This design was run with modified .lib files in place of the original ASAP7 PDK's. Gate delays, capacitances and power were changed (see the excerpt below), so these are not the results of the original ASAP7. The PDK's .lef, .gds and wire RC files are unchanged.

==> config.mk <==
export PLATFORM = asap7
export DESIGN_NAME = alu_issue_stage_flat
export DESIGN_NICKNAME = d
export VERILOG_FILES = /design/src/rtl/alu_issue_pkg.sv /design/src/rtl/alu_issue_stage_if.sv /design/src/rtl/alu_issue_stage_alu_ctrl_decode.sv /design/src/rtl/alu_issue_stage.sv /design/src/flat_wrapper.sv
export SDC_FILE = /design/constraint.sdc
export NUM_CORES = 1
export LEC_CHECK = 0
export BC_NLDM_LIB_FILES = /design/modified/asap7sc7p5t_AO_RVT_FF_nldm_211120.lib /design/modified/asap7sc7p5t_INVBUF_RVT_FF_nldm_220122.lib /design/modified/asap7sc7p5t_OA_RVT_FF_nldm_211120.lib /design/modified/asap7sc7p5t_SIMPLE_RVT_FF_nldm_211120.lib /design/modified/asap7sc7p5t_SEQ_RVT_FF_nldm_220123.lib
export BUFFER_PORTS_ARGS = -buffer_cell BUFx3_ASAP7_75t_R
export CORE_UTILIZATION = 48
export CORNER = BC
export DETAILED_ROUTE_END_ITERATION = 7
export PLACE_DENSITY_LB_ADDON = 0.2
export SETUP_SLACK_MARGIN = 5.0
export SLEW_MARGIN = 20
export SYNTH_ARGS = -nofsm -noshare
export SYNTH_HDL_FRONTEND = slang
export SYNTH_SLANG_ARGS = --single-unit
==> constraint.sdc <==
# times in ps, capacitances in fF
create_clock -name clk -period 320 [get_ports clk]
set_clock_uncertainty 5 [all_clocks]
set_input_delay 64 -clock clk [delete_from_list [all_inputs] [get_ports clk]]
set_output_delay 64 -clock clk [all_outputs]
set_load 5 [all_outputs]
==> src/rtl/alu_issue_pkg.sv <==
// Shared types for the ID/EX ALU issue stage: ALU control codes, op classes,
// branch kinds and the decoder's output bundle.
package alu_issue_pkg;

  localparam int unsigned ISSUE_DATA_WIDTH = 32;
  localparam int unsigned ISSUE_PC_WIDTH   = 32;
  localparam int unsigned SIGN_BIAS_BIT    = ISSUE_DATA_WIDTH - 1;

  typedef enum logic [2:0] {
    ALU_ADD = 3'b000,
    ALU_SUB = 3'b001,
    ALU_LTU = 3'b010,
    ALU_SLL = 3'b011,
    ALU_XOR = 3'b100,
    ALU_SRL = 3'b101,
    ALU_OR  = 3'b110,
    ALU_AND = 3'b111
  } alu_ctrl_e;

  typedef enum logic [1:0] {
    CLS_MEM    = 2'b00,
    CLS_BRANCH = 2'b01,
    CLS_RTYPE  = 2'b10,
    CLS_ITYPE  = 2'b11
  } op_class_e;

  typedef enum logic [1:0] {
    BR_NONE = 2'b00,
    BR_EQ   = 2'b01,
    BR_LT   = 2'b10
  } br_kind_e;

  typedef struct packed {
    alu_ctrl_e alu_ctrl;
    logic      bias;
    br_kind_e  br_kind;
    logic      br_invert;
    logic      unsupported;
    logic      op2_imm;
  } decode_t;

endpackage

==> src/rtl/alu_issue_stage_if.sv <==
// Decode-to-issue handshake and instruction payload bundle.
interface alu_issue_stage_if #(
  parameter int unsigned DATA_WIDTH = 32,
  parameter int unsigned PC_WIDTH   = 32
);
  logic                  id_valid_i;
  logic                  id_ready_o;
  logic [DATA_WIDTH-1:0] rs1_data_i;
  logic [DATA_WIDTH-1:0] rs2_data_i;
  logic [DATA_WIDTH-1:0] imm_i;
  logic [PC_WIDTH-1:0]   pc_i;
  logic [1:0]            op_class_i;
  logic [2:0]            funct3_i;
  logic                  funct7b5_i;

  modport master (
    output id_valid_i, rs1_data_i, rs2_data_i, imm_i, pc_i,
           op_class_i, funct3_i, funct7b5_i,
    input  id_ready_o
  );

  modport slave (
    input  id_valid_i, rs1_data_i, rs2_data_i, imm_i, pc_i,
           op_class_i, funct3_i, funct7b5_i,
    output id_ready_o
  );
endinterface

==> src/rtl/alu_issue_stage_alu_ctrl_decode.sv <==
// Combinational RV32I class/funct3/funct7b5 decode into ALU control, operand
// bias, branch kind/polarity and the unsupported-SRA flag.
module alu_ctrl_decode
  import alu_issue_pkg::*;
(
  input  logic [1:0] op_class,
  input  logic [2:0] funct3,
  input  logic       funct7b5,
  output decode_t    dec
);

  always_comb begin
    dec = '{alu_ctrl: ALU_ADD, bias: 1'b0, br_kind: BR_NONE,
            br_invert: 1'b0, unsupported: 1'b0, op2_imm: 1'b0};
    unique case (op_class_e'(op_class))
      CLS_MEM: dec.op2_imm = 1'b1;
      CLS_BRANCH: begin
        unique case (funct3)
          3'b000, 3'b001: begin
            dec.alu_ctrl  = ALU_SUB;
            dec.br_kind   = BR_EQ;
            dec.br_invert = funct3[0];
          end
          3'b100, 3'b101, 3'b110, 3'b111: begin
            dec.alu_ctrl  = ALU_LTU;
            dec.br_kind   = BR_LT;
            dec.br_invert = funct3[0];
            dec.bias      = ~funct3[1];
          end
          default: ;
        endcase
      end
      CLS_RTYPE, CLS_ITYPE: begin
        dec.op2_imm = (op_class_e'(op_class) == CLS_ITYPE);
        unique case (funct3)
          3'b000: if (op_class_e'(op_class) == CLS_RTYPE && funct7b5) dec.alu_ctrl = ALU_SUB;
          3'b001: dec.alu_ctrl = ALU_SLL;
          3'b010: begin
            dec.alu_ctrl = ALU_LTU;
            dec.bias     = 1'b1;
          end
          3'b011: dec.alu_ctrl = ALU_LTU;
          3'b100: dec.alu_ctrl = ALU_XOR;
          3'b101: begin
            // Arithmetic right shift is issued as a logical shift and flagged.
            dec.alu_ctrl    = ALU_SRL;
            dec.unsupported = funct7b5;
          end
          3'b110: dec.alu_ctrl = ALU_OR;
          default: dec.alu_ctrl = ALU_AND;
        endcase
      end
      default: ;
    endcase
  end

endmodule

==> src/rtl/alu_issue_stage.sv <==
// ID/EX issue register: registers ALU operands/control, resolves conditional
// branches from the ALU's flags, with stall/flush and taken-branch squash.
module alu_issue_stage
  import alu_issue_pkg::*;
#(
  parameter int unsigned DATA_WIDTH = 32,
  parameter int unsigned PC_WIDTH   = 32
) (
  input  logic                  clk,
  input  logic                  rst_n,
  alu_issue_stage_if.slave      id,
  input  logic                  stall_i,
  input  logic                  flush_i,
  output logic [DATA_WIDTH-1:0] alu_op1_o,
  output logic [DATA_WIDTH-1:0] alu_op2_o,
  output logic [2:0]            alu_ctrl_o,
  input  logic [DATA_WIDTH-1:0] alu_out_i,
  input  logic                  alu_eq_i,
  output logic                  ex_valid_o,
  output logic [PC_WIDTH-1:0]   ex_pc_o,
  output logic                  branch_taken_o,
  output logic                  unsupported_o
);

  // Flipping the MSB of both operands maps signed order onto unsigned order.
  localparam logic [DATA_WIDTH-1:0] BIAS_MASK = {1'b1, {(DATA_WIDTH-1){1'b0}}};

  decode_t               dec;
  logic [DATA_WIDTH-1:0] bias_mask;
  logic [DATA_WIDTH-1:0] op1_d;
  logic [DATA_WIDTH-1:0] op2_d;
  br_kind_e              br_kind_q;
  logic                  br_invert_q;
  logic                  lt_flag;

  alu_ctrl_decode u_decode (
    .op_class (id.op_class_i),
    .funct3   (id.funct3_i),
    .funct7b5 (id.funct7b5_i),
    .dec      (dec)
  );

  assign bias_mask = dec.bias ? BIAS_MASK : '0;
  assign op1_d     = id.rs1_data_i ^ bias_mask;
  assign op2_d     = (dec.op2_imm ? id.imm_i : id.rs2_data_i) ^ bias_mask;

  // LTU yields exactly 0 or 1, so any set bit means less-than.
  assign lt_flag = (alu_out_i != '0);

  always_comb begin
    branch_taken_o = 1'b0;
    case (br_kind_q)
      BR_EQ:   branch_taken_o = ex_valid_o & (alu_eq_i ^ br_invert_q);
      BR_LT:   branch_taken_o = ex_valid_o & (lt_flag ^ br_invert_q);
      default: branch_taken_o = 1'b0;
    endcase
  end

  assign id.id_ready_o = !stall_i && !flush_i && !branch_taken_o;

  always_ff @(posedge clk) begin
    if (!rst_n) begin
      ex_valid_o    <= 1'b0;
      alu_op1_o     <= '0;
      alu_op2_o     <= '0;
      alu_ctrl_o    <= '0;
      ex_pc_o       <= '0;
      unsupported_o <= 1'b0;
      br_kind_q     <= BR_NONE;
      br_invert_q   <= 1'b0;
    end else if (flush_i || branch_taken_o) begin
      ex_valid_o    <= 1'b0;
      unsupported_o <= 1'b0;
    end else if (!stall_i) begin
      ex_valid_o <= id.id_valid_i;
      if (id.id_valid_i) begin
        alu_op1_o     <= op1_d;
        alu_op2_o     <= op2_d;
        alu_ctrl_o    <= dec.alu_ctrl;
        ex_pc_o       <= id.pc_i;
        unsupported_o <= dec.unsupported;
        br_kind_q     <= dec.br_kind;
        br_invert_q   <= dec.br_invert;
      end else begin
        unsupported_o <= 1'b0;
      end
    end
  end

endmodule

==> src/flat_wrapper.sv <==
// flat-port wrapper written by rule: the top's interface ports become plain ports
module alu_issue_stage_flat import alu_issue_pkg::*;
#(
  parameter int unsigned DATA_WIDTH = 32,
  parameter int unsigned PC_WIDTH   = 32
)
  (clk, rst_n, stall_i, flush_i, alu_op1_o, alu_op2_o, alu_ctrl_o, alu_out_i, alu_eq_i, ex_valid_o, ex_pc_o, branch_taken_o, unsupported_o, id_id_valid_i, id_rs1_data_i, id_rs2_data_i, id_imm_i, id_pc_i, id_op_class_i, id_funct3_i, id_funct7b5_i, id_id_ready_o);
  alu_issue_stage_if #(.DATA_WIDTH(DATA_WIDTH), .PC_WIDTH(PC_WIDTH)) id_i ();
  input  logic clk;
  input  logic rst_n;
  input  logic stall_i;
  input  logic flush_i;
  output logic [DATA_WIDTH-1:0] alu_op1_o;
  output logic [DATA_WIDTH-1:0] alu_op2_o;
  output logic [2:0] alu_ctrl_o;
  input  logic [DATA_WIDTH-1:0] alu_out_i;
  input  logic alu_eq_i;
  output logic ex_valid_o;
  output logic [PC_WIDTH-1:0] ex_pc_o;
  output logic branch_taken_o;
  output logic unsupported_o;
  input wire logic [$bits(id_i.id_valid_i)-1:0] id_id_valid_i;
  input wire logic [$bits(id_i.rs1_data_i)-1:0] id_rs1_data_i;
  input wire logic [$bits(id_i.rs2_data_i)-1:0] id_rs2_data_i;
  input wire logic [$bits(id_i.imm_i)-1:0] id_imm_i;
  input wire logic [$bits(id_i.pc_i)-1:0] id_pc_i;
  input wire logic [$bits(id_i.op_class_i)-1:0] id_op_class_i;
  input wire logic [$bits(id_i.funct3_i)-1:0] id_funct3_i;
  input wire logic [$bits(id_i.funct7b5_i)-1:0] id_funct7b5_i;
  output wire logic [$bits(id_i.id_ready_o)-1:0] id_id_ready_o;
  assign id_i.id_valid_i = id_id_valid_i;
  assign id_i.rs1_data_i = id_rs1_data_i;
  assign id_i.rs2_data_i = id_rs2_data_i;
  assign id_i.imm_i = id_imm_i;
  assign id_i.pc_i = id_pc_i;
  assign id_i.op_class_i = id_op_class_i;
  assign id_i.funct3_i = id_funct3_i;
  assign id_i.funct7b5_i = id_funct7b5_i;
  assign id_id_ready_o = id_i.id_ready_o;
  alu_issue_stage #(.DATA_WIDTH(DATA_WIDTH), .PC_WIDTH(PC_WIDTH)) u_core (.clk(clk), .rst_n(rst_n), .id(id_i), .stall_i(stall_i), .flush_i(flush_i), .alu_op1_o(alu_op1_o), .alu_op2_o(alu_op2_o), .alu_ctrl_o(alu_ctrl_o), .alu_out_i(alu_out_i), .alu_eq_i(alu_eq_i), .ex_valid_o(ex_valid_o), .ex_pc_o(ex_pc_o), .branch_taken_o(branch_taken_o), .unsupported_o(unsupported_o));
endmodule
==> asap7_excerpts/config.mk <==
# Some lines of asap7/config.mk
# A value set with ?= is a default, which the design's own settings replace.
export DONT_USE_CELLS          = *x1p*_ASAP7* *xp*_ASAP7*
export DONT_USE_CELLS          += SDF* ICG*
export IO_PLACER_H             ?= M4
export IO_PLACER_V             ?= M5
export PLACE_DENSITY ?= 0.60
export MIN_ROUTING_LAYER       ?= M2
export MIN_CLK_ROUTING_LAYER   ?= M4
export MAX_ROUTING_LAYER       ?= M7
==> asap7_excerpts/tech.lef <==
# Some lines of asap7/lef/asap7_tech_1x_201209.lef
LAYER M2
  TYPE ROUTING ;
  DIRECTION HORIZONTAL ;
  WIDTH 0.018 ;
  PITCH 0.045 0.036 ;
END M2
LAYER M3
  TYPE ROUTING ;
  DIRECTION VERTICAL ;
  PITCH 0.036 ;
  WIDTH 0.018 ;
END M3
LAYER M4
  TYPE ROUTING ;
  DIRECTION HORIZONTAL ;
  PITCH 0.048 ;
  WIDTH 0.024 ;
END M4
LAYER M5
  TYPE ROUTING ;
  DIRECTION VERTICAL ;
  PITCH 0.048 ;
  WIDTH 0.024 ;
END M5
LAYER M6
  TYPE ROUTING ;
  DIRECTION HORIZONTAL ;
  PITCH 0.064 ;
  WIDTH 0.032 ;
END M6
LAYER M7
  TYPE ROUTING ;
  DIRECTION VERTICAL ;
  PITCH 0.064 ;
  WIDTH 0.032 ;
  TYPE ROUTING ;
  DIRECTION VERTICAL ;
END M7
# Some lines of asap7/lef/asap7sc7p5t_28_R_1x_220121a.lef
SITE asap7sc7p5t
  CLASS CORE ;
  SIZE 0.054 BY 0.270 ;
END asap7sc7p5t
==> asap7_excerpts/setRC.tcl <==
# Some lines of asap7/setRC.tcl
# Resistance in kohm and capacitance in fF, per um of wire. Final timing uses extracted values instead.
set_layer_rc -layer M2 -resistance 4.62311E-02 -capacitance 1.84542E-01
set_layer_rc -layer M3 -resistance 3.63251E-02 -capacitance 1.53955E-01
set_layer_rc -layer M4 -resistance 2.03083E-02 -capacitance 1.89434E-01
set_layer_rc -layer M5 -resistance 1.93005E-02 -capacitance 1.71593E-01
set_layer_rc -layer M6 -resistance 1.18619E-02 -capacitance 1.76146E-01
set_layer_rc -layer M7 -resistance 1.25311E-02 -capacitance 1.47030E-01
set_wire_rc -signal -resistance 3.23151E-02 -capacitance 1.73323E-01
set_wire_rc -clock -resistance 5.13971E-02 -capacitance 1.44549E-01
==> asap7_excerpts/modified/cells.lib <==
/* Modified .lib (not the original ASAP7 values) */
/* Excerpt of the modified library that the flow read. Cells: for some kinds of gate, the type with
   the most total area after synthesis of the first run. Some cells of the worst setup path after
   synthesis of the first run are included. Some of that path's arcs have their delay table, with
   only the index points near the path's slews and loads. Further tables are examples, with their
   first few index points only. Units and nominal conditions, the same in each file, are given once.
   Other cells, attributes and tables are omitted. */
/* /design/modified/asap7sc7p5t_AO_RVT_FF_nldm_211120.lib (modified) */
library (asap7sc7p5t_AO_RVT_FF_nldm_211120) {
  delay_model : table_lookup;
  capacitive_load_unit (1,ff);
  leakage_power_unit : "1pW";
  time_unit : "1ps";
  voltage_unit : "1V";
  nom_voltage : 0.77;
  lu_table_template (delay_template_7x7_x1) {
    variable_1 : input_net_transition;
    variable_2 : total_output_net_capacitance;
  }
  power_lut_template (power_template_7x7_x1) {
    variable_1 : input_transition_time;
    variable_2 : total_output_net_capacitance;
  }
  cell (AO21x1_ASAP7_75t_R) {
    area : 0.08748;
    leakage_power () {
      value : 103.339;
    }
    pin (Y) {
      direction : output;
      function : "(A1 * A2) + (B)";
      timing () {
        related_pin : "A1";
        timing_sense : positive_unate;
        timing_type : combinational;
        cell_rise (delay_template_7x7_x1) {
          index_1 ("5, 10");
          index_2 ("0.72, 1.44, 2.88");
          values ( \
            "6.89108, 8.16234, 10.4394", \
            "7.38175, 8.65508, 10.9291" \
          );
        }
      }
      internal_power () {
        related_pin : "B";
        when : "(!A1 * !A2)";
        rise_power (power_template_7x7_x1) {
          index_1 ("5, 10");
          index_2 ("0.72, 1.44");
          values ( \
            "0.124563, 0.130423", \
            "0.118582, 0.123404" \
          );
        }
      }
    }
    pin (A1) {
      direction : input;
      capacitance : 0.638608;
    }
    pin (A2) {
      direction : input;
      capacitance : 0.653198;
    }
    pin (B) {
      direction : input;
      capacitance : 0.653497;
    }
  }
}
/* /design/modified/asap7sc7p5t_INVBUF_RVT_FF_nldm_220122.lib (modified) */
library (asap7sc7p5t_INVBUF_RVT_FF_nldm_211120) {
  lu_table_template (delay_template_7x7_x1) {
    variable_1 : input_net_transition;
    variable_2 : total_output_net_capacitance;
  }
  cell (BUFx2_ASAP7_75t_R) {
    area : 0.0729;
    leakage_power () {
      value : 123.51;
    }
    pin (Y) {
      direction : output;
      function : "A";
    }
    pin (A) {
      direction : input;
      capacitance : 0.634746;
    }
  }
  cell (BUFx3_ASAP7_75t_R) {
    area : 0.08748;
    pin (Y) {
      direction : output;
      function : "A";
      timing () {
        related_pin : "A";
        timing_sense : positive_unate;
        timing_type : combinational;
        cell_rise (delay_template_7x7_x1) {
          index_1 ("20, 40");
          index_2 ("5.76, 11.52");
          values ( \
            "19.9865, 25.1453", \
            "23.5793, 28.8286" \
          );
        }
      }
    }
    pin (A) {
      direction : input;
      capacitance : 0.762864;
    }
  }
  cell (INVx1_ASAP7_75t_R) {
    area : 0.04374;
    leakage_power () {
      value : 42.4011;
    }
    pin (Y) {
      direction : output;
      function : "!A";
      timing () {
        related_pin : "A";
        timing_sense : negative_unate;
        timing_type : combinational;
        cell_rise (delay_template_7x7_x1) {
          index_1 ("5, 10");
          index_2 ("0.72, 1.44, 2.88");
          values ( \
            "3.80956, 5.2581, 8.09456", \
            "4.89367, 6.49158, 9.31527" \
          );
        }
      }
    }
    pin (A) {
      direction : input;
      capacitance : 0.567484;
    }
  }
}
/* /design/modified/asap7sc7p5t_OA_RVT_FF_nldm_211120.lib (modified) */
library (asap7sc7p5t_OA_RVT_FF_nldm_211120) {
  lu_table_template (delay_template_7x7_x1) {
    variable_1 : input_net_transition;
    variable_2 : total_output_net_capacitance;
  }
  power_lut_template (power_template_7x7_x1) {
    variable_1 : input_transition_time;
    variable_2 : total_output_net_capacitance;
  }
  cell (OA211x2_ASAP7_75t_R) {
    area : 0.11664;
    leakage_power () {
      value : 146.127;
    }
    pin (Y) {
      direction : output;
      function : "(A1 * B * C) + (A2 * B * C)";
      internal_power () {
        related_pin : "C";
        when : "(!A1 * A2 * B)";
        rise_power (power_template_7x7_x1) {
          index_1 ("5, 10, 20");
          index_2 ("1.44, 2.88");
          values ( \
            "0.326526, 0.335062", \
            "0.323498, 0.331745", \
            "0.319739, 0.326707" \
          );
        }
      }
    }
    pin (A1) {
      direction : input;
      capacitance : 0.519519;
    }
    pin (A2) {
      direction : input;
      capacitance : 0.547602;
    }
    pin (B) {
      direction : input;
      capacitance : 0.419536;
    }
    pin (C) {
      direction : input;
      capacitance : 0.429371;
    }
  }
  cell (OAI21x1_ASAP7_75t_R) {
    area : 0.11664;
    pin (Y) {
      direction : output;
      function : "(!A1 * !A2) + (!B)";
      timing () {
        related_pin : "A2";
        timing_sense : negative_unate;
        timing_type : combinational;
        cell_rise (delay_template_7x7_x1) {
          index_1 ("10, 20, 40");
          index_2 ("1.44, 2.88, 5.76");
          values ( \
            "6.63493, 8.93519, 13.4875", \
            "7.93464, 10.4215, 14.9961", \
            "9.87424, 12.7556, 17.8523" \
          );
        }
      }
    }
    pin (A1) {
      direction : input;
      capacitance : 1.18964;
    }
    pin (A2) {
      direction : input;
      capacitance : 1.03576;
    }
    pin (B) {
      direction : input;
      capacitance : 1.32373;
    }
  }
}
/* /design/modified/asap7sc7p5t_SIMPLE_RVT_FF_nldm_211120.lib (modified) */
library (asap7sc7p5t_SIMPLE_RVT_FF_nldm_250407) {
  lu_table_template (delay_template_7x7) {
    variable_1 : input_net_transition;
    variable_2 : total_output_net_capacitance;
  }
  cell (AND2x2_ASAP7_75t_R) {
    area : 0.08748;
    cell_leakage_power : 127.031;
    leakage_power () {
      value : 127.031;
    }
    pin (Y) {
      direction : output;
      function : "(A * B)";
      timing () {
        related_pin : "B";
        timing_sense : positive_unate;
        timing_type : combinational;
        cell_rise (delay_template_7x7) {
          index_1 ("10, 20");
          index_2 ("2.88, 5.76");
          values ( \
            "11.1047, 13.7036", \
            "12.7039, 15.3151" \
          );
        }
      }
    }
    pin (A) {
      direction : input;
      capacitance : 0.656011;
    }
    pin (B) {
      direction : input;
      capacitance : 0.669333;
    }
  }
  cell (AND3x1_ASAP7_75t_R) {
    area : 0.08748;
    pin (Y) {
      direction : output;
      function : "(A * B * C)";
      timing () {
        related_pin : "B";
        timing_sense : positive_unate;
        timing_type : combinational;
        cell_rise (delay_template_7x7) {
          index_1 ("5, 10, 20");
          index_2 ("1.44, 2.88");
          values ( \
            "11.6262, 14.2955", \
            "12.1894, 14.8613", \
            "13.3144, 15.9918" \
          );
        }
      }
    }
    pin (A) {
      direction : input;
      capacitance : 0.757854;
    }
    pin (B) {
      direction : input;
      capacitance : 0.710439;
    }
    pin (C) {
      direction : input;
      capacitance : 0.748684;
    }
  }
  cell (NAND2x1_ASAP7_75t_R) {
    area : 0.08748;
    cell_leakage_power : 101.502;
    leakage_power () {
      value : 101.502;
    }
    pin (Y) {
      direction : output;
      function : "(!A) + (!B)";
      timing () {
        related_pin : "A";
        timing_sense : negative_unate;
        timing_type : combinational;
        cell_rise (delay_template_7x7) {
          index_1 ("5, 10, 20");
          index_2 ("0.72, 1.44, 2.88");
          values ( \
            "4.42032, 5.5616, 7.7801", \
            "5.35457, 6.50267, 8.73628", \
            "7.00775, 8.37381, 10.6955" \
          );
        }
      }
    }
    pin (A) {
      direction : input;
      capacitance : 1.26241;
    }
    pin (B) {
      direction : input;
      capacitance : 1.26424;
    }
  }
  cell (NOR2x1_ASAP7_75t_R) {
    area : 0.08748;
    cell_leakage_power : 60.5522;
    leakage_power () {
      value : 60.5522;
    }
    pin (Y) {
      direction : output;
      function : "(!A * !B)";
      timing () {
        related_pin : "A";
        timing_sense : negative_unate;
        timing_type : combinational;
        cell_rise (delay_template_7x7) {
          index_1 ("5, 10, 20");
          index_2 ("0.72, 1.44");
          values ( \
            "4.87375, 6.23068", \
            "5.74918, 7.14942", \
            "6.87701, 8.54648" \
          );
        }
      }
    }
    pin (A) {
      direction : input;
      capacitance : 1.20928;
    }
    pin (B) {
      direction : input;
      capacitance : 1.22565;
    }
  }
  cell (OR3x1_ASAP7_75t_R) {
    area : 0.08748;
    pin (Y) {
      direction : output;
      function : "(A) + (B) + (C)";
      timing () {
        related_pin : "B";
        timing_sense : positive_unate;
        timing_type : combinational;
        cell_fall (delay_template_7x7) {
          index_1 ("5, 10, 20");
          index_2 ("0.72, 1.44, 2.88");
          values ( \
            "20.3699, 23.0883, 27.6021", \
            "21.4913, 24.2026, 28.7108", \
            "23.8233, 26.5323, 31.0503" \
          );
        }
      }
    }
    pin (A) {
      direction : input;
      capacitance : 0.640621;
    }
    pin (B) {
      direction : input;
      capacitance : 0.600923;
    }
    pin (C) {
      direction : input;
      capacitance : 0.633343;
    }
  }
  cell (OR4x1_ASAP7_75t_R) {
    area : 0.10206;
    cell_leakage_power : 85.3626;
    leakage_power () {
      value : 85.3626;
    }
    pin (Y) {
      direction : output;
      function : "(A) + (B) + (C) + (D)";
      timing () {
        related_pin : "D";
        timing_sense : positive_unate;
        timing_type : combinational;
        cell_fall (delay_template_7x7) {
          index_1 ("5, 10");
          index_2 ("0.72, 1.44, 2.88");
          values ( \
            "27.006, 30.0564, 35.0458", \
            "27.8487, 30.8969, 35.881" \
          );
        }
      }
    }
    pin (A) {
      direction : input;
      capacitance : 0.643791;
    }
    pin (B) {
      direction : input;
      capacitance : 0.601372;
    }
    pin (C) {
      direction : input;
      capacitance : 0.600087;
    }
    pin (D) {
      direction : input;
      capacitance : 0.617834;
    }
  }
  cell (OR5x1_ASAP7_75t_R) {
    area : 0.11664;
    pin (Y) {
      direction : output;
      function : "(A) + (B) + (C) + (D) + (E)";
      timing () {
        related_pin : "E";
        timing_sense : positive_unate;
        timing_type : combinational;
        cell_fall (delay_template_7x7) {
          index_1 ("5, 10");
          index_2 ("0.72, 1.44, 2.88");
          values ( \
            "33.3988, 36.7644, 42.2251", \
            "34.2845, 37.6418, 43.114" \
          );
        }
      }
    }
    pin (A) {
      direction : input;
      capacitance : 0.555993;
    }
    pin (B) {
      direction : input;
      capacitance : 0.512028;
    }
    pin (C) {
      direction : input;
      capacitance : 0.510065;
    }
    pin (D) {
      direction : input;
      capacitance : 0.510462;
    }
    pin (E) {
      direction : input;
      capacitance : 0.550416;
    }
  }
  cell (XNOR2x2_ASAP7_75t_R) {
    area : 0.16038;
    cell_leakage_power : 137.385;
    leakage_power () {
      value : 137.385;
    }
    pin (Y) {
      direction : output;
      function : "(A * B) + (!A * !B)";
      timing () {
        related_pin : "A";
        timing_sense : non_unate;
        timing_type : combinational;
        cell_rise (delay_template_7x7) {
          index_1 ("5, 10");
          index_2 ("1.44, 2.88");
          values ( \
            "16.1735, 17.9421", \
            "17.0747, 18.8475" \
          );
        }
      }
    }
    pin (A) {
      direction : input;
      capacitance : 1.01731;
    }
    pin (B) {
      direction : input;
      capacitance : 0.95348;
    }
  }
}
/* /design/modified/asap7sc7p5t_SEQ_RVT_FF_nldm_220123.lib (modified) */
library (asap7sc7p5t_SEQ_RVT_FF_nldm_220123) {
  lu_table_template (delay_template_7x7) {
    variable_1 : input_net_transition;
    variable_2 : total_output_net_capacitance;
  }
  power_lut_template (passive_power_template_7x1) {
    variable_1 : input_transition_time;
  }
  cell (DFFHQNx1_ASAP7_75t_R) {
    area : 0.2916;
    leakage_power () {
      value : 192.893;
    }
    pin (QN) {
      direction : output;
      function : "IQN";
      timing () {
        related_pin : "CLK";
        timing_sense : non_unate;
        timing_type : rising_edge;
        cell_rise (delay_template_7x7) {
          index_1 ("5, 10");
          index_2 ("0.72, 1.44, 2.88");
          values ( \
            "29.7043, 32.6359, 37.429", \
            "31.0885, 33.985, 38.7835" \
          );
        }
      }
    }
    pin (CLK) {
      direction : input;
      capacitance : 0.469809;
      internal_power () {
        when : "(!D * !QN)";
        fall_power (passive_power_template_7x1) {
          index_1 ("5, 10");
          values ( \
            "1.1606, 1.15123" \
          );
        }
      }
    }
    pin (D) {
      direction : input;
      capacitance : 0.559215;
    }
    ff (IQN,IQNN) {
      clocked_on : "CLK";
      next_state : "!D";
    }
  }
}
Results with the modified .lib:
=== Word level (Yosys, flattened, before mapping) ===
Cells that the tools add are included.

* Register bits after elaboration: 104
* Word-level logic and storage cells: 61
* Input port bits: 172
* Bits in read-only memories: 0
* Memory bits (writable): 0
* Bits in latches: 0
* Memories kept: 0

* Eq/ne operators: 12
* Divide/modulo/power cells: 0
* Add/sub/neg operators: 0
* Multiplexer cells: 15
* $mul: 0
* Bitwise gates (word level): 10
* Magnitude comparators: 0
* Shift-type cells: 0
* Reductions and logical operators: 16

{| class="wikitable"
|+ Operators with widths
! operator !! count
|-
| two-way mux 32 bit || 2
|-
| bitwise XOR 32 bit || 2
|-
| nonzero test 32 bit || 1
|-
| one-hot mux 3 bit (6 select lines) || 1
|-
| equality test 3 bit (second input constant) || 4
|-
| one-hot mux 4 bit (2 select lines) || 1
|-
| OR reduction 2 bit || 4
|-
| equality test 2 bit (second input constant) || 3
|-
| equality test 3 x 2 -> 1 bit (second input constant) || 2
|-
| two-way mux 1 bit || 6
|-
| one-hot mux 3 bit (2 select lines) || 1
|-
| equality test 2 x 1 -> 1 bit (second input constant) || 2
|-
| inverter 1 bit || 4
|-
| one-hot mux 1 bit (2 select lines) || 2
|-
| one-hot mux 2 bit (2 select lines) || 1
|-
| OR reduction 4 bit || 1
|-
| equality test 3 x 1 -> 1 bit (second input constant) || 1
|-
| logical AND 1 bit || 3
|-
| zero test 1 bit || 3
|-
| zero test 3 bit || 1
|-
| two-way mux 3 bit || 1
|-
| AND reduction 3 bit || 1
|-
| bitwise AND 1 bit || 2
|-
| zero test 2 bit || 1
|-
| 2 further kinds || 3
|}

=== Longest topological paths before layout ===
Gate-level depths: netlist of the first run.

* Depth after elaboration: 7
* Depth in mapped cells: 9
* Depth with buffers taken out: 6

=== By module ===
From an unflattened synthesis of the first run, not the netlist that was laid out.

* Cell total of the unflattened synthesis: 584
* Area, all modules: 71.252 um2

{| class="wikitable"
|+ Modules (own cells, without submodules)
! module !! area each (um2) !! sequential area each (um2) !! times used !! cells each
|-
| alu_issue_stage || 69.474 || 30.326 || 1 || 564
|-
| alu_ctrl_decode || 1.779 || 0.000 || 1 || 20
|}

=== Least setup slack after synthesis of the first run ===
OpenSTA, ideal clock, no wires.

* Kind: input port to output port
* From: input alu_out_i[21]
* To: output id_id_ready_o
* Arrival: 212.6 ps
* Stages: 7
* Setup slack: 38.4 ps
* Path buffers: 1
* Data required time: 251.0 ps
* Cells stage by stage: OR4x1 > OR5x1 > OR3x1 > OAI21x1 > BUFx3 > AND3x1 > AND2x2

* Longest elaborated chain between the ends: 6

{| class="wikitable"
|+ RTL lines
! item !! RTL line !! text
|-
| start: declaration || flat_wrapper.sv:16 || <nowiki>input logic [DATA_WIDTH-1:0] alu_out_i;</nowiki>
|-
| nonzero test 32 bit || alu_issue_stage.sv:48 || <nowiki>assign lt_flag = (alu_out_i != '0);</nowiki>
|-
| bitwise XOR 1 bit || alu_issue_stage.sv:54 || <nowiki>BR_LT: branch_taken_o = ex_valid_o & (lt_flag ^ br_invert_q);</nowiki>
|-
| bitwise AND 1 bit || alu_issue_stage.sv:54 ||
|-
| one-hot mux 1 bit (2 select lines) || alu_issue_stage.sv:52 || <nowiki>case (br_kind_q)</nowiki>
|-
| zero test 1 bit || alu_issue_stage.sv:59 || <nowiki>assign id.id_ready_o = !stall_i && !flush_i && !branch_taken_o;</nowiki>
|-
| logical AND 1 bit || alu_issue_stage.sv:59 ||
|-
| end: declaration || flat_wrapper.sv:30 || <nowiki>output wire logic [$bits(id_i.id_ready_o)-1:0] id_id_ready_o;</nowiki>
|}

No other way between the ends.

=== Worst setup path in the final report of the first run ===
Ends and elaborated chain as after synthesis.

=== The excerpt's cells in the synthesized netlist of the first run ===
{| class="wikitable"
|+ Instances and area
! cell type !! count !! area of all instances (um2)
|-
| DFFHQNx1 || 104 || 30.326
|-
| AO21x1 || 138 || 12.072
|-
| OA211x2 || 98 || 11.431
|-
| INVx1 || 111 || 4.855
|-
| AND2x2 || 39 || 3.412
|-
| BUFx2 || 43 || 3.135
|-
| AND3x1 || 7 || 0.612
|-
| OR4x1 || 6 || 0.612
|-
| XNOR2x2 || 3 || 0.481
|-
| OR3x1 || 5 || 0.437
|-
| NAND2x1 || 3 || 0.262
|-
| NOR2x1 || 3 || 0.262
|-
| OR5x1 || 2 || 0.233
|-
| OAI21x1 || 1 || 0.117
|-
| BUFx3 || 1 || 0.087
|-
| other types (10) || 25 || 3.368
|-
| all cells || 589 || 71.704
|}

=== Worst setup path after synthesis of the first run, arc by arc ===
OpenSTA, ideal clock, no wires.

* Kind: input port to output port
* Input arrival: 64.0 ps

{| class="wikitable"
|+ Arc by arc
! cell type !! arc !! transitions !! slew at the input (ps) !! fanout !! load (fF) !! arc delay (ps)
|-
| OR4x1 || D to Y || fall to fall || 0.0 || 1 || 0.55 || 25.4
|-
| OR5x1 || E to Y || fall to fall || 9.6 || 1 || 0.60 || 33.7
|-
| OR3x1 || B to Y || fall to fall || 11.3 || 4 || 2.78 || 28.7
|-
| OAI21x1 || A2 to Y || fall to rise || 19.6 || 6 || 4.56 || 13.0
|-
| BUFx3 || A to Y || rise to rise || 20.8 || 10 || 6.40 || 20.7
|-
| AND3x1 || B to Y || rise to rise || 15.8 || 3 || 2.09 || 14.0
|-
| AND2x2 || B to Y || rise to rise || 10.2 || 1 || 5.00 || 13.1
|}

* Arrival: 212.6 ps
* Data required time: 251.0 ps
* Setup slack: 38.4 ps

Results with the modified .lib:
==> results of run 1 <==
[registers in the layout (all words and copies together) (netlist names)]
register and flops:
u_core.alu_op1_o 32, u_core.ex_pc_o 32, u_core.br_invert_q 1, u_core.unsupported_o 1, u_core.ex_valid_o 1, u_core.alu_op2_o 32
u_core.alu_ctrl_o 3, u_core.br_kind_q 2
[logic make-up (layout without fill, tap and decap cells)]
family | count (synthesis) | in the layout | share of synthesized area [%]
AOI/OAI and AO/OA | 244 | 244 | 34.18
xor gates and xnor gates | 6 | 6 | 1.342
buffers and inverters | 163 | 408 | 13.05
DFF | 104 | 104 | 42.29
and+or+nand+nor | 72 | 72 | 9.130
[worst max-delay path: cells and delay by family]
kind,cells,cell delay [ps]
simple gates,6,134
buf+inv,2,25
[per-layer routing]
layer | global-route usage [%] | vias up
M1 | - | 2477
M2 | 21.68 | 3180
M3 | 21.35 | 483
M4 | 6.375 | 179
M5 | 5.940 | 0
M6 | 0 | 0
M7 | 0 | -
[metrics by stage]
| stage | hold slack [ps] | cell area, sq um | worst slack (ps) | power [mW] |
|---|---|---|---|---|
| floorplan | 39.14 | 71.70 | 38.37 | 1.064 |
| global placement | 33.38 | 94.58 | 28.74 | 1.182 |
| detailed placement | 34.03 | 94.58 | 27.08 | 1.185 |
| CTS | 19.45 | 96.51 | 26.72 | 1.475 |
| global route | 17.18 | 96.51 | 21.92 | 1.499 |
| finish | 20.46 | 96.51 | 26.93 | 1.472 |
[cells in the mapped netlist, types with 2 or more instances]
library cell  instances
OR5x1                 2
NAND2x1               3
AO32x1                2
AND2x2               39
NOR2x1                3
BUFx2                43
OA211x2              98
INVx1               111
AND3x1                7
AND4x1                5
BUFx6f                7
XOR2x2                3
OR3x1                 5
XNOR2x2               3
AO21x1              138
OR4x1                 6
OA21x2                3
DFFHQNx1            104
[power breakdown]
group,internal (mW),switching (mW)
clock network,0.167,0.150
registers,0.825,0.00596
logic,0.194,0.130
[worst min-delay path by stage]
stage	start	end	slack [ps]	cells past startpoint
5_1_grt	id_rs1_data_i[11]	u_core.alu_op1_o[11]	17	2
3_5_place_dp	u_core.alu_op1_o[31]	u_core.alu_op1_o[31]	34	4
6_report	id_rs1_data_i[23]	u_core.alu_op1_o[23]	20	2
4_1_cts	id_rs1_data_i[30]	u_core.alu_op1_o[30]	19	2
3_3_place_gp	u_core.alu_op1_o[31]	u_core.alu_op1_o[31]	33	4
2_1_floorplan	u_core.br_invert_q	u_core.br_invert_q	39	2
[cell type report]
type	instances	area (sq um)	area share (%)
repair buffers	281	24.82	25.71
inverters	111	4.855	5.031
well taps	88	2.566	2.659
clock buffers	15	1.881	1.949
flip-flops and latches	104	30.33	31.42
clock inverters	1	0.04374	0.04532
multi-input cells	322	32.02	33.18
==> impl_results.md, run 1 <==
- CTS Root Cell: BUFx4
- Max stage delay on crit path: 34 ps
- WL M3: 830 um
- RSZ-0062 raised after global routing: false
- Register area share after synthesis: 42.29%
- Die ar.: 202.3 sq um
- Share of layout cells above drive strength 1: 53.24%
- Detailed Place HPWL: 1415 um
- Die H: 14.22 um
- Required @ worst endpoint: 251 ps
- Critical path type: input port to output port
- CTS tree: done
- Fmax: 3412 MHz
- Yosys cell types: 25
- FF-to-FF End: u_core.alu_op1_o[8]
- CTS buffer count: 9
- Final hold vios: 0
- Area grow syn2layout: 34.59%
- Pwr/cell area: 15250 mW/mm^2
- Worst-Margin Slew: 176.5 ps
- Uppermost routed layer: M5
- Vias per std cell: 6.854
- # Post-CTS Setup Buffers: 0
- Final count of pins violating max slew: 0
- CTS resizes: 0
- Synth top area share: 42.29%
- Synth Area per Inst: 0.1217 sq um
- Largest net degree at the start of global routing: 109
- DR WL/cell: 2.034 um
- Post-Layout Cell Count: 922
- Routed wire length: 1875 um
- RePlAce Congestion: 0.5845
- Synth Flop Type: DFFHQNx1
- # nets final: 1001
- CTS Hold Bufs: 0
- DRT M2 WL: 631 um
- Reg2reg path depth: 7
- CP Cell Sequence: BUFx3 > OR4x1 > OR5x1 > OR3x1 > OR3x1 > AND3x1 > AND2x2 > BUFx3
- Max FO, Critical Path: 4
- Max-cap violations: 0
- GR Overflow Total: 0
- Period utilization: 91.59%
- Post-Syn Area: 71.70 sq um
- Final TNS setup: 0 ps
- DRC Markers: 0
- Cells after Synth: 589
- Crit-path slowest cell: OR5x1
- Antenna diode instance count: 0
- Crit path capture type: output port
- # setup viols final: 0
- Clk buf depth: 2
- Site Rows: 44
- Worst setup endpoint: id_id_ready_o
- First-pass GRT wire length: 2893 um
- Dpl cells: 906
- Synth area leaders: DFFHQNx1, AO21x1, OA211x2
- CP Launch Type: input port
- Number of I/O port buffers: 274
- Crit path launch: alu_out_i[21]
- H-Tree Level Count: 3
- Fin util: 66.86%
- Warnings from Yosys: 1
- Synth area leader: DFFHQNx1
- Minimum clock period: 293.1 ps
- Outcome: finished, final reports clean
- Pleak: 88.53 nW
- IO Pins: 275
- Fill count: 836
- Critical R2R Launch: u_core.br_kind_q[1]
- Rel. slew slack: 44.84%
- Syn nets: 761
- Core Area: 144.3 sq um
- M4 WL post-DR: 255 um
- Starting density of the core: 49.68%
- Vias in the first global route: 6289
- CTS sink count: 104
- Most frequent cells in the layout: BUFx3, AO21x1, INVx1
- Reg clk slew, reported paths: 21 ps
- Critical path arrival: 224 ps
- Routed vias: 6319
- DIE WIDTH: 14.22 um
- DRT iter0 DRCs: 223
- Hold crit path type: input port to flop
- Routed Antenna Nets: 0
- Most common cell after layout, fill and taps aside: BUFx3
- FF-to-FF setup slack: 96 ps
- Number of synthesized register bits: 104
- Tot GR Track Use: 11.22%
- DR pass1 iterations: 4
- Worst VDD drop: 3898 uV
- Worst-skew pair later-pin latency: 48 ps
- Async set-reset flop share out of synthesis: 0%
(Power assumes the default switching activity.)
==> run 2: changes to the inputs <==
Settings changed: CORE_UTILIZATION 48 to 40.
Results with the modified .lib:
==> run 2 against run 1 <==
Effect of this change:
- worst hold slack improved by 0.39 ps
- design area fell by 0.21%
- clock-buffer cell count down 2
- total power fell by 1.8%
- die area rose by 17%
- critical path type unchanged
- highest routed layer unchanged
==> impl_results.md, run 2 (same netlist as run 1, synthesis figures left out) <==
- Crit path capture type: output port
- Routed vias: 6178
- CTS Hold Bufs: 0
- Die H: 15.39 um
- H-Tree Level Count: 3
- Critical path arrival: 226 ps
- Period utilization: 92.16%
- Outcome: finished, final reports clean
- Reg clk slew, reported paths: 21 ps
- Pwr/cell area: 15010 mW/mm^2
- Share of layout cells above drive strength 1: 53.00%
- DRT M2 WL: 685 um
- Site Rows: 49
- Routed Antenna Nets: 0
- Minimum clock period: 294.9 ps
- GR Overflow Total: 0
- M4 WL post-DR: 269 um
- DR WL/cell: 2.067 um
- Detailed Place HPWL: 1424 um
- Register Area: 30.33 sq um
- Core Area: 176.5 sq um
- Final hold vios: 0
- WL M3: 842 um
- CTS buffer count: 9
- CTS tree: done
- RePlAce Congestion: 0.5605
- # setup viols final: 0
- CTS resizes: 0
- Rel. slew slack: 43.31%
- DIE WIDTH: 15.39 um
- Vias per std cell: 6.643
- # Post-CTS Setup Buffers: 0
- Fill count: 977
- CTS Root Cell: BUFx4
- Critical path type: input port to output port
- Largest regs: u_core.alu_op1_o: 32 flops, u_core.alu_op2_o: 32 flops, u_core.ex_pc_o: 32 flops
- # nets final: 999
- Die ar.: 236.8 sq um
- DR pass1 iterations: 3
- Clk buf depth: 2
- Pleak: 87.58 nW
- Antenna diode instance count: 0
- Final TNS setup: 0 ps
- First-pass GRT wire length: 2972 um
- Required @ worst endpoint: 251 ps
- Most frequent cells in the layout: BUFx3, AO21x1, INVx1
- Max FO, Critical Path: 4
- Vias in the first global route: 6176
- CTS sink count: 104
- Final count of pins violating max slew: 0
- Fmax: 3391 MHz
- RSZ-0062 raised after global routing: false
- Routed wire length: 1922 um
- DRC Markers: 0
- Starting density of the core: 40.63%
- Max-cap violations: 0
- Multi-input logic area: 32.02 sq um
- Number of I/O port buffers: 274
- Worst-Margin Slew: 181.4 ps
- CP Launch Type: input port
- Hold crit path type: input port to flop
- Tot GR Track Use: 9.819%
- Largest net degree at the start of global routing: 109
- Worst VDD drop: 3666 uV
- Most common cell after layout, fill and taps aside: BUFx3
- Total Power: 1.445 mW
- DRT iter0 DRCs: 209
- Area grow syn2layout: 34.30%
- IO Pins: 275
- Worst-skew pair later-pin latency: 48 ps
[run 2: cell types whose count changed in the layout (fill, tap and decap cells not counted), sizes merged]
cell / before / now
BUF: 296 / 292
INV: 112 / 114
[run 2: critical path: stages]
cell and delay, ps:
BUFx3 10, OR4x1 28, OR5x1 35, OR3x1 29, OR3x1 25, AND3x1 10
AND2x2 9, BUFx3 15
[run 2: area by class of cell]
class                   count  area share (%)
clock buffers              13           1.620
clock inverters             3          0.1665
inverters                 111           5.042
multi-input cells         322           33.25
flip-flops and latches    104           31.49
well taps                  98           2.967
repair buffers            279           25.47
[run 2: final timing paths]
check / from / to / slack, ps / cells past startpoint
worst max-delay path: alu_out_i[9] / id_id_ready_o / 25 / 8
worst max register to register: u_core.br_kind_q[1] / u_core.alu_op1_o[11] / 92 / 7
worst min-delay path: id_rs1_data_i[16] / u_core.alu_op1_o[16] / 21 / 2
worst min register to register: u_core.alu_op1_o[31] / u_core.alu_op1_o[31] / 34 / 4
[run 2: per-stage QoR]
stage	setup slack [ps]	cell area [sq um]	utilization, %	hold slack, ps	std cells
2_1_floorplan	38.37	71.70	-	39.14	589
3_3_place_gp	28.28	94.58	53.60	33.37	914
3_5_place_dp	25.41	94.58	53.60	33.91	914
4_1_cts	25.12	96.30	54.57	18.99	930
5_1_grt	20.36	96.30	54.57	17.16	930
6_report	25.08	96.30	54.57	20.85	930
[run 2: power by group]
group          total (mW)  internal, mW  leakage (nW)  switching (mW)
Combinational       0.324         0.193          64.0           0.130
Sequential          0.831         0.825          21.7         0.00584
Clock               0.291         0.140          1.88           0.150
Total                1.45          1.16          87.6           0.286
[run 2: routing by layer]
metal | track usage, % | share of wire (%) | vias to the layer above
M3 | 18.01 | 44 | 460
M1 | - | - | 2473
M4 | 5.327 | 14 | 143
M2 | 21.00 | 36 | 3102
M5 | 4.109 | 6.5 | 0
M6 | 0 | 0 | 0
M7 | 0 | 0 | -
==> run 3: changes to the inputs <==
Settings changed: ABC_AREA from default to 1.
Results with the modified .lib:
==> run 3 against run 2 <==
Effect of this change:
- first-iteration DRC count fell by 21%
- highest routed layer unchanged
- core utilization shrank 3.7 points
- synthesized area grew 41%
- design area grew 31%
- critical endpoint unchanged
- register-to-register slack better by 18 ps
- wire length is 7.5% higher
==> impl_results.md, run 3 <==
- Reg2reg path depth: 11
- CTS sink count: 104
- Required @ worst endpoint: 251 ps
- Most used cell along the critical path: AOI21x1
- Crit path capture type: output port
- Synth area leaders: DFFHQNx1, AOI21x1, NAND3x1
- Number of synthesized register bits: 104
- CP Cell Sequence: NAND2x1 > NOR2x1 > NAND3x1 > OAI21x1 > AOI21x1 > AOI21x1 > BUFx3
- Post-Syn Area: 101.2 sq um
- Combinational share of power: 23.5%
- H-Tree Level Count: 3
- Vias in the first global route: 6998
- Rel. slew slack: 50.32%
- CP Launch Type: flop
- Clk network pwr share: 22.2%
- GR Overflow Total: 0
- Detailed Place HPWL: 1655 um
- Number of I/O port buffers: 274
- Pint: 1.143 mW
- Area grow syn2layout: 24.95%
- Antenna diode instance count: 0
- Syn nets: 1029
- Synth cell count leaders: INVx1, AOI21x1, DFFHQNx1, NAND3x1, NOR2x1
- Routed Antenna Nets: 0
- DIE WIDTH: 17.91 um
- Synth top area share: 29.96%
- CTS tree: done
- IO Pins: 275
- Vias per std cell: 5.862
- Fin util: 50.87%
- Crit-path slowest cell: DFFHQNx1
- Max stage delay on crit path: 44 ps
- Sw frac: 24.71%
- DRC Markers: 0
- Share of layout cells above drive strength 1: 29.94%
- Critical path type: flop to output port
- DRT iter0 DRCs: 166
- Tot GR Track Use: 7.865%
- Starting density of the core: 40.71%
- Pleak: 101.8 nW
- CTS buffer count: 9
- Minimum clock period: 238.4 ps
- Worst-Margin Slew: 159.0 ps
- Routed wire length: 2066 um
- Yosys cell types: 23
- Buf/Inv on CP: 1
- First-pass GRT wire length: 3311 um
- CTS Root Cell: BUFx4
- Core Area: 248.6 sq um
- Die ar.: 320.7 sq um
- Sw power: 0.3751 mW
- CTS Hold Bufs: 0
- RSZ-0062 raised after global routing: false
- Largest regs: u_core.alu_op1_o: 32 flops, u_core.alu_op2_o: 32 flops, u_core.ex_pc_o: 32 flops
- Dpl cells: 1209
- Most common cell in the netlist: INVx1
- Fmax: 4195 MHz
- Final hold vios: 0
- Max FO, Critical Path: 4
- Max-cap violations: 0
- Hold crit path type: input port to flop
- # nets final: 1276
- Register area share after synthesis: 29.96%
- Async set-reset flop share out of synthesis: 0%
- Routed vias: 7181
- Cells after Synth: 857
- Total Power: 1.518 mW
- Worst hold stages: 3
- Largest net degree at the start of global routing: 52
- Site Rows: 58
- Final count of pins violating max slew: 0
- Portion of total power attributed to sequential cells: 54.3%
- Synth area leader: DFFHQNx1
- Worst path depth: 7
- Worst VDD drop: 3966 uV
- RePlAce Congestion: 0.5318
- Critical path arrival: 169 ps
- Pwr/cell area: 12000 mW/mm^2
- Synth Flop Type: DFFHQNx1
- Reg clk slew, reported paths: 23 ps
- Warnings from Yosys: 1
- Period utilization: 74.50%
- Outcome: finished, final reports clean
- Most common cell after layout, fill and taps aside: BUFx3
- Hold Slack: 16.35 ps
- DR pass1 iterations: 4
- CTS resizes: 0
- # setup viols final: 0
- Die H: 17.91 um
- Final TNS setup: 0 ps
- DR WL/cell: 1.687 um
- Post-Layout Cell Count: 1225
- Synth Area per Inst: 0.1181 sq um
- # Post-CTS Setup Buffers: 0
- Most frequent cells in the layout: BUFx3, INVx1, AOI21x1
- Worst-skew pair later-pin latency: 49 ps
- Crit path max-delay family: flip-flops
- Clk buf depth: 2
==> run 3: cell count changes after synthesis, sizes merged, moves of 3 or more <==
cell and change:
NAND3 +104, NOR2 +54, NAND2 +9, INV +136, OR4 -6, AO21 -101, AND2 -29, AND4 -4
AOI21 +206, AND3 -3, OA211 -97, OR3 -5, BUF +11
==> run 3: worst register-to-register path: stages, from the launching register on <==
cell and delay [ps]:
DFFHQNx1 44, NAND2x1 14, NOR2x1 10, NAND3x1 8, OAI21x1 5, AOI21x1 8
AOI21x1 9, BUFx6f 24, BUFx6f 41, AOI21x1 25, INVx1 5, AOI21x1 4
==> run 3: path summary, 6_finish.rpt <==
kind	to	slack (ps)	start
setup / recovery	id_id_ready_o	82	u_core.br_kind_q[0]
hold / removal	u_core.ex_pc_o[1]	16	id_pc_i[1]
setup reg to reg	u_core.alu_op1_o[18]	110	u_core.br_kind_q[0]
hold reg to reg	u_core.ex_pc_o[16]	29	u_core.ex_pc_o[16]
==> run 3: kinds of logic after synthesis <==
| group | count (synthesis) | synth area share, % |
|---|---|---|
| AO/OA/AOI/OAI | 251 | 27.90 |
| XOR/XNOR | 3 | 0.4754 |
| buffers and inverters | 310 | 17.82 |
| flip-flops | 104 | 29.96 |
| AND/OR/NAND/NOR | 189 | 23.84 |
==> run 3: routing by layer <==
| metal | wire, um | global-route usage [%] | vias to the layer above |
|---|---|---|---|
| M3 | 881 | 13.96 | 383 |
| M2 | 791 | 16.88 | 3513 |
| M4 | 242 | 4.285 | 160 |
| M6 | 0 | 0 | 0 |
| M5 | 150 | 3.914 | 0 |
| M1 | - | - | 3125 |
| M7 | 0 | 0 | - |
==> run 3: area by class of cell <==
type / count / area, sq um
clock buffer: 12 / 1.735
sequential: 104 / 30.33
fill: 1360 / 122.2
timing repair buffer: 299 / 26.80
tap: 116 / 3.383
clock inverter: 4 / 0.5395
inverter: 247 / 10.83
multi-input combinational: 443 / 52.85
==> run 3: power by group through the flow <==
| stage | combinational [mW] | sequential [mW] | clock [mW] |
|---|---|---|---|
| floorplan | 0.253 | 0.854 | 0 |
| global placement | 0.359 | 0.855 | 0 |
| detailed placement | 0.359 | 0.855 | 0 |
| CTS | 0.360 | 0.824 | 0.345 |
| global route | 0.372 | 0.825 | 0.357 |
| finish | 0.357 | 0.824 | 0.337 |
==> run 3: per-stage QoR <==
step,setup slack (ps),instance area [sq um]
finish,81.61,126.5
global route,73.23,126.5
CTS,78.54,126.5
detailed placement,84.45,124.2
global placement,85.21,124.2
floorplan,89.24,101.2
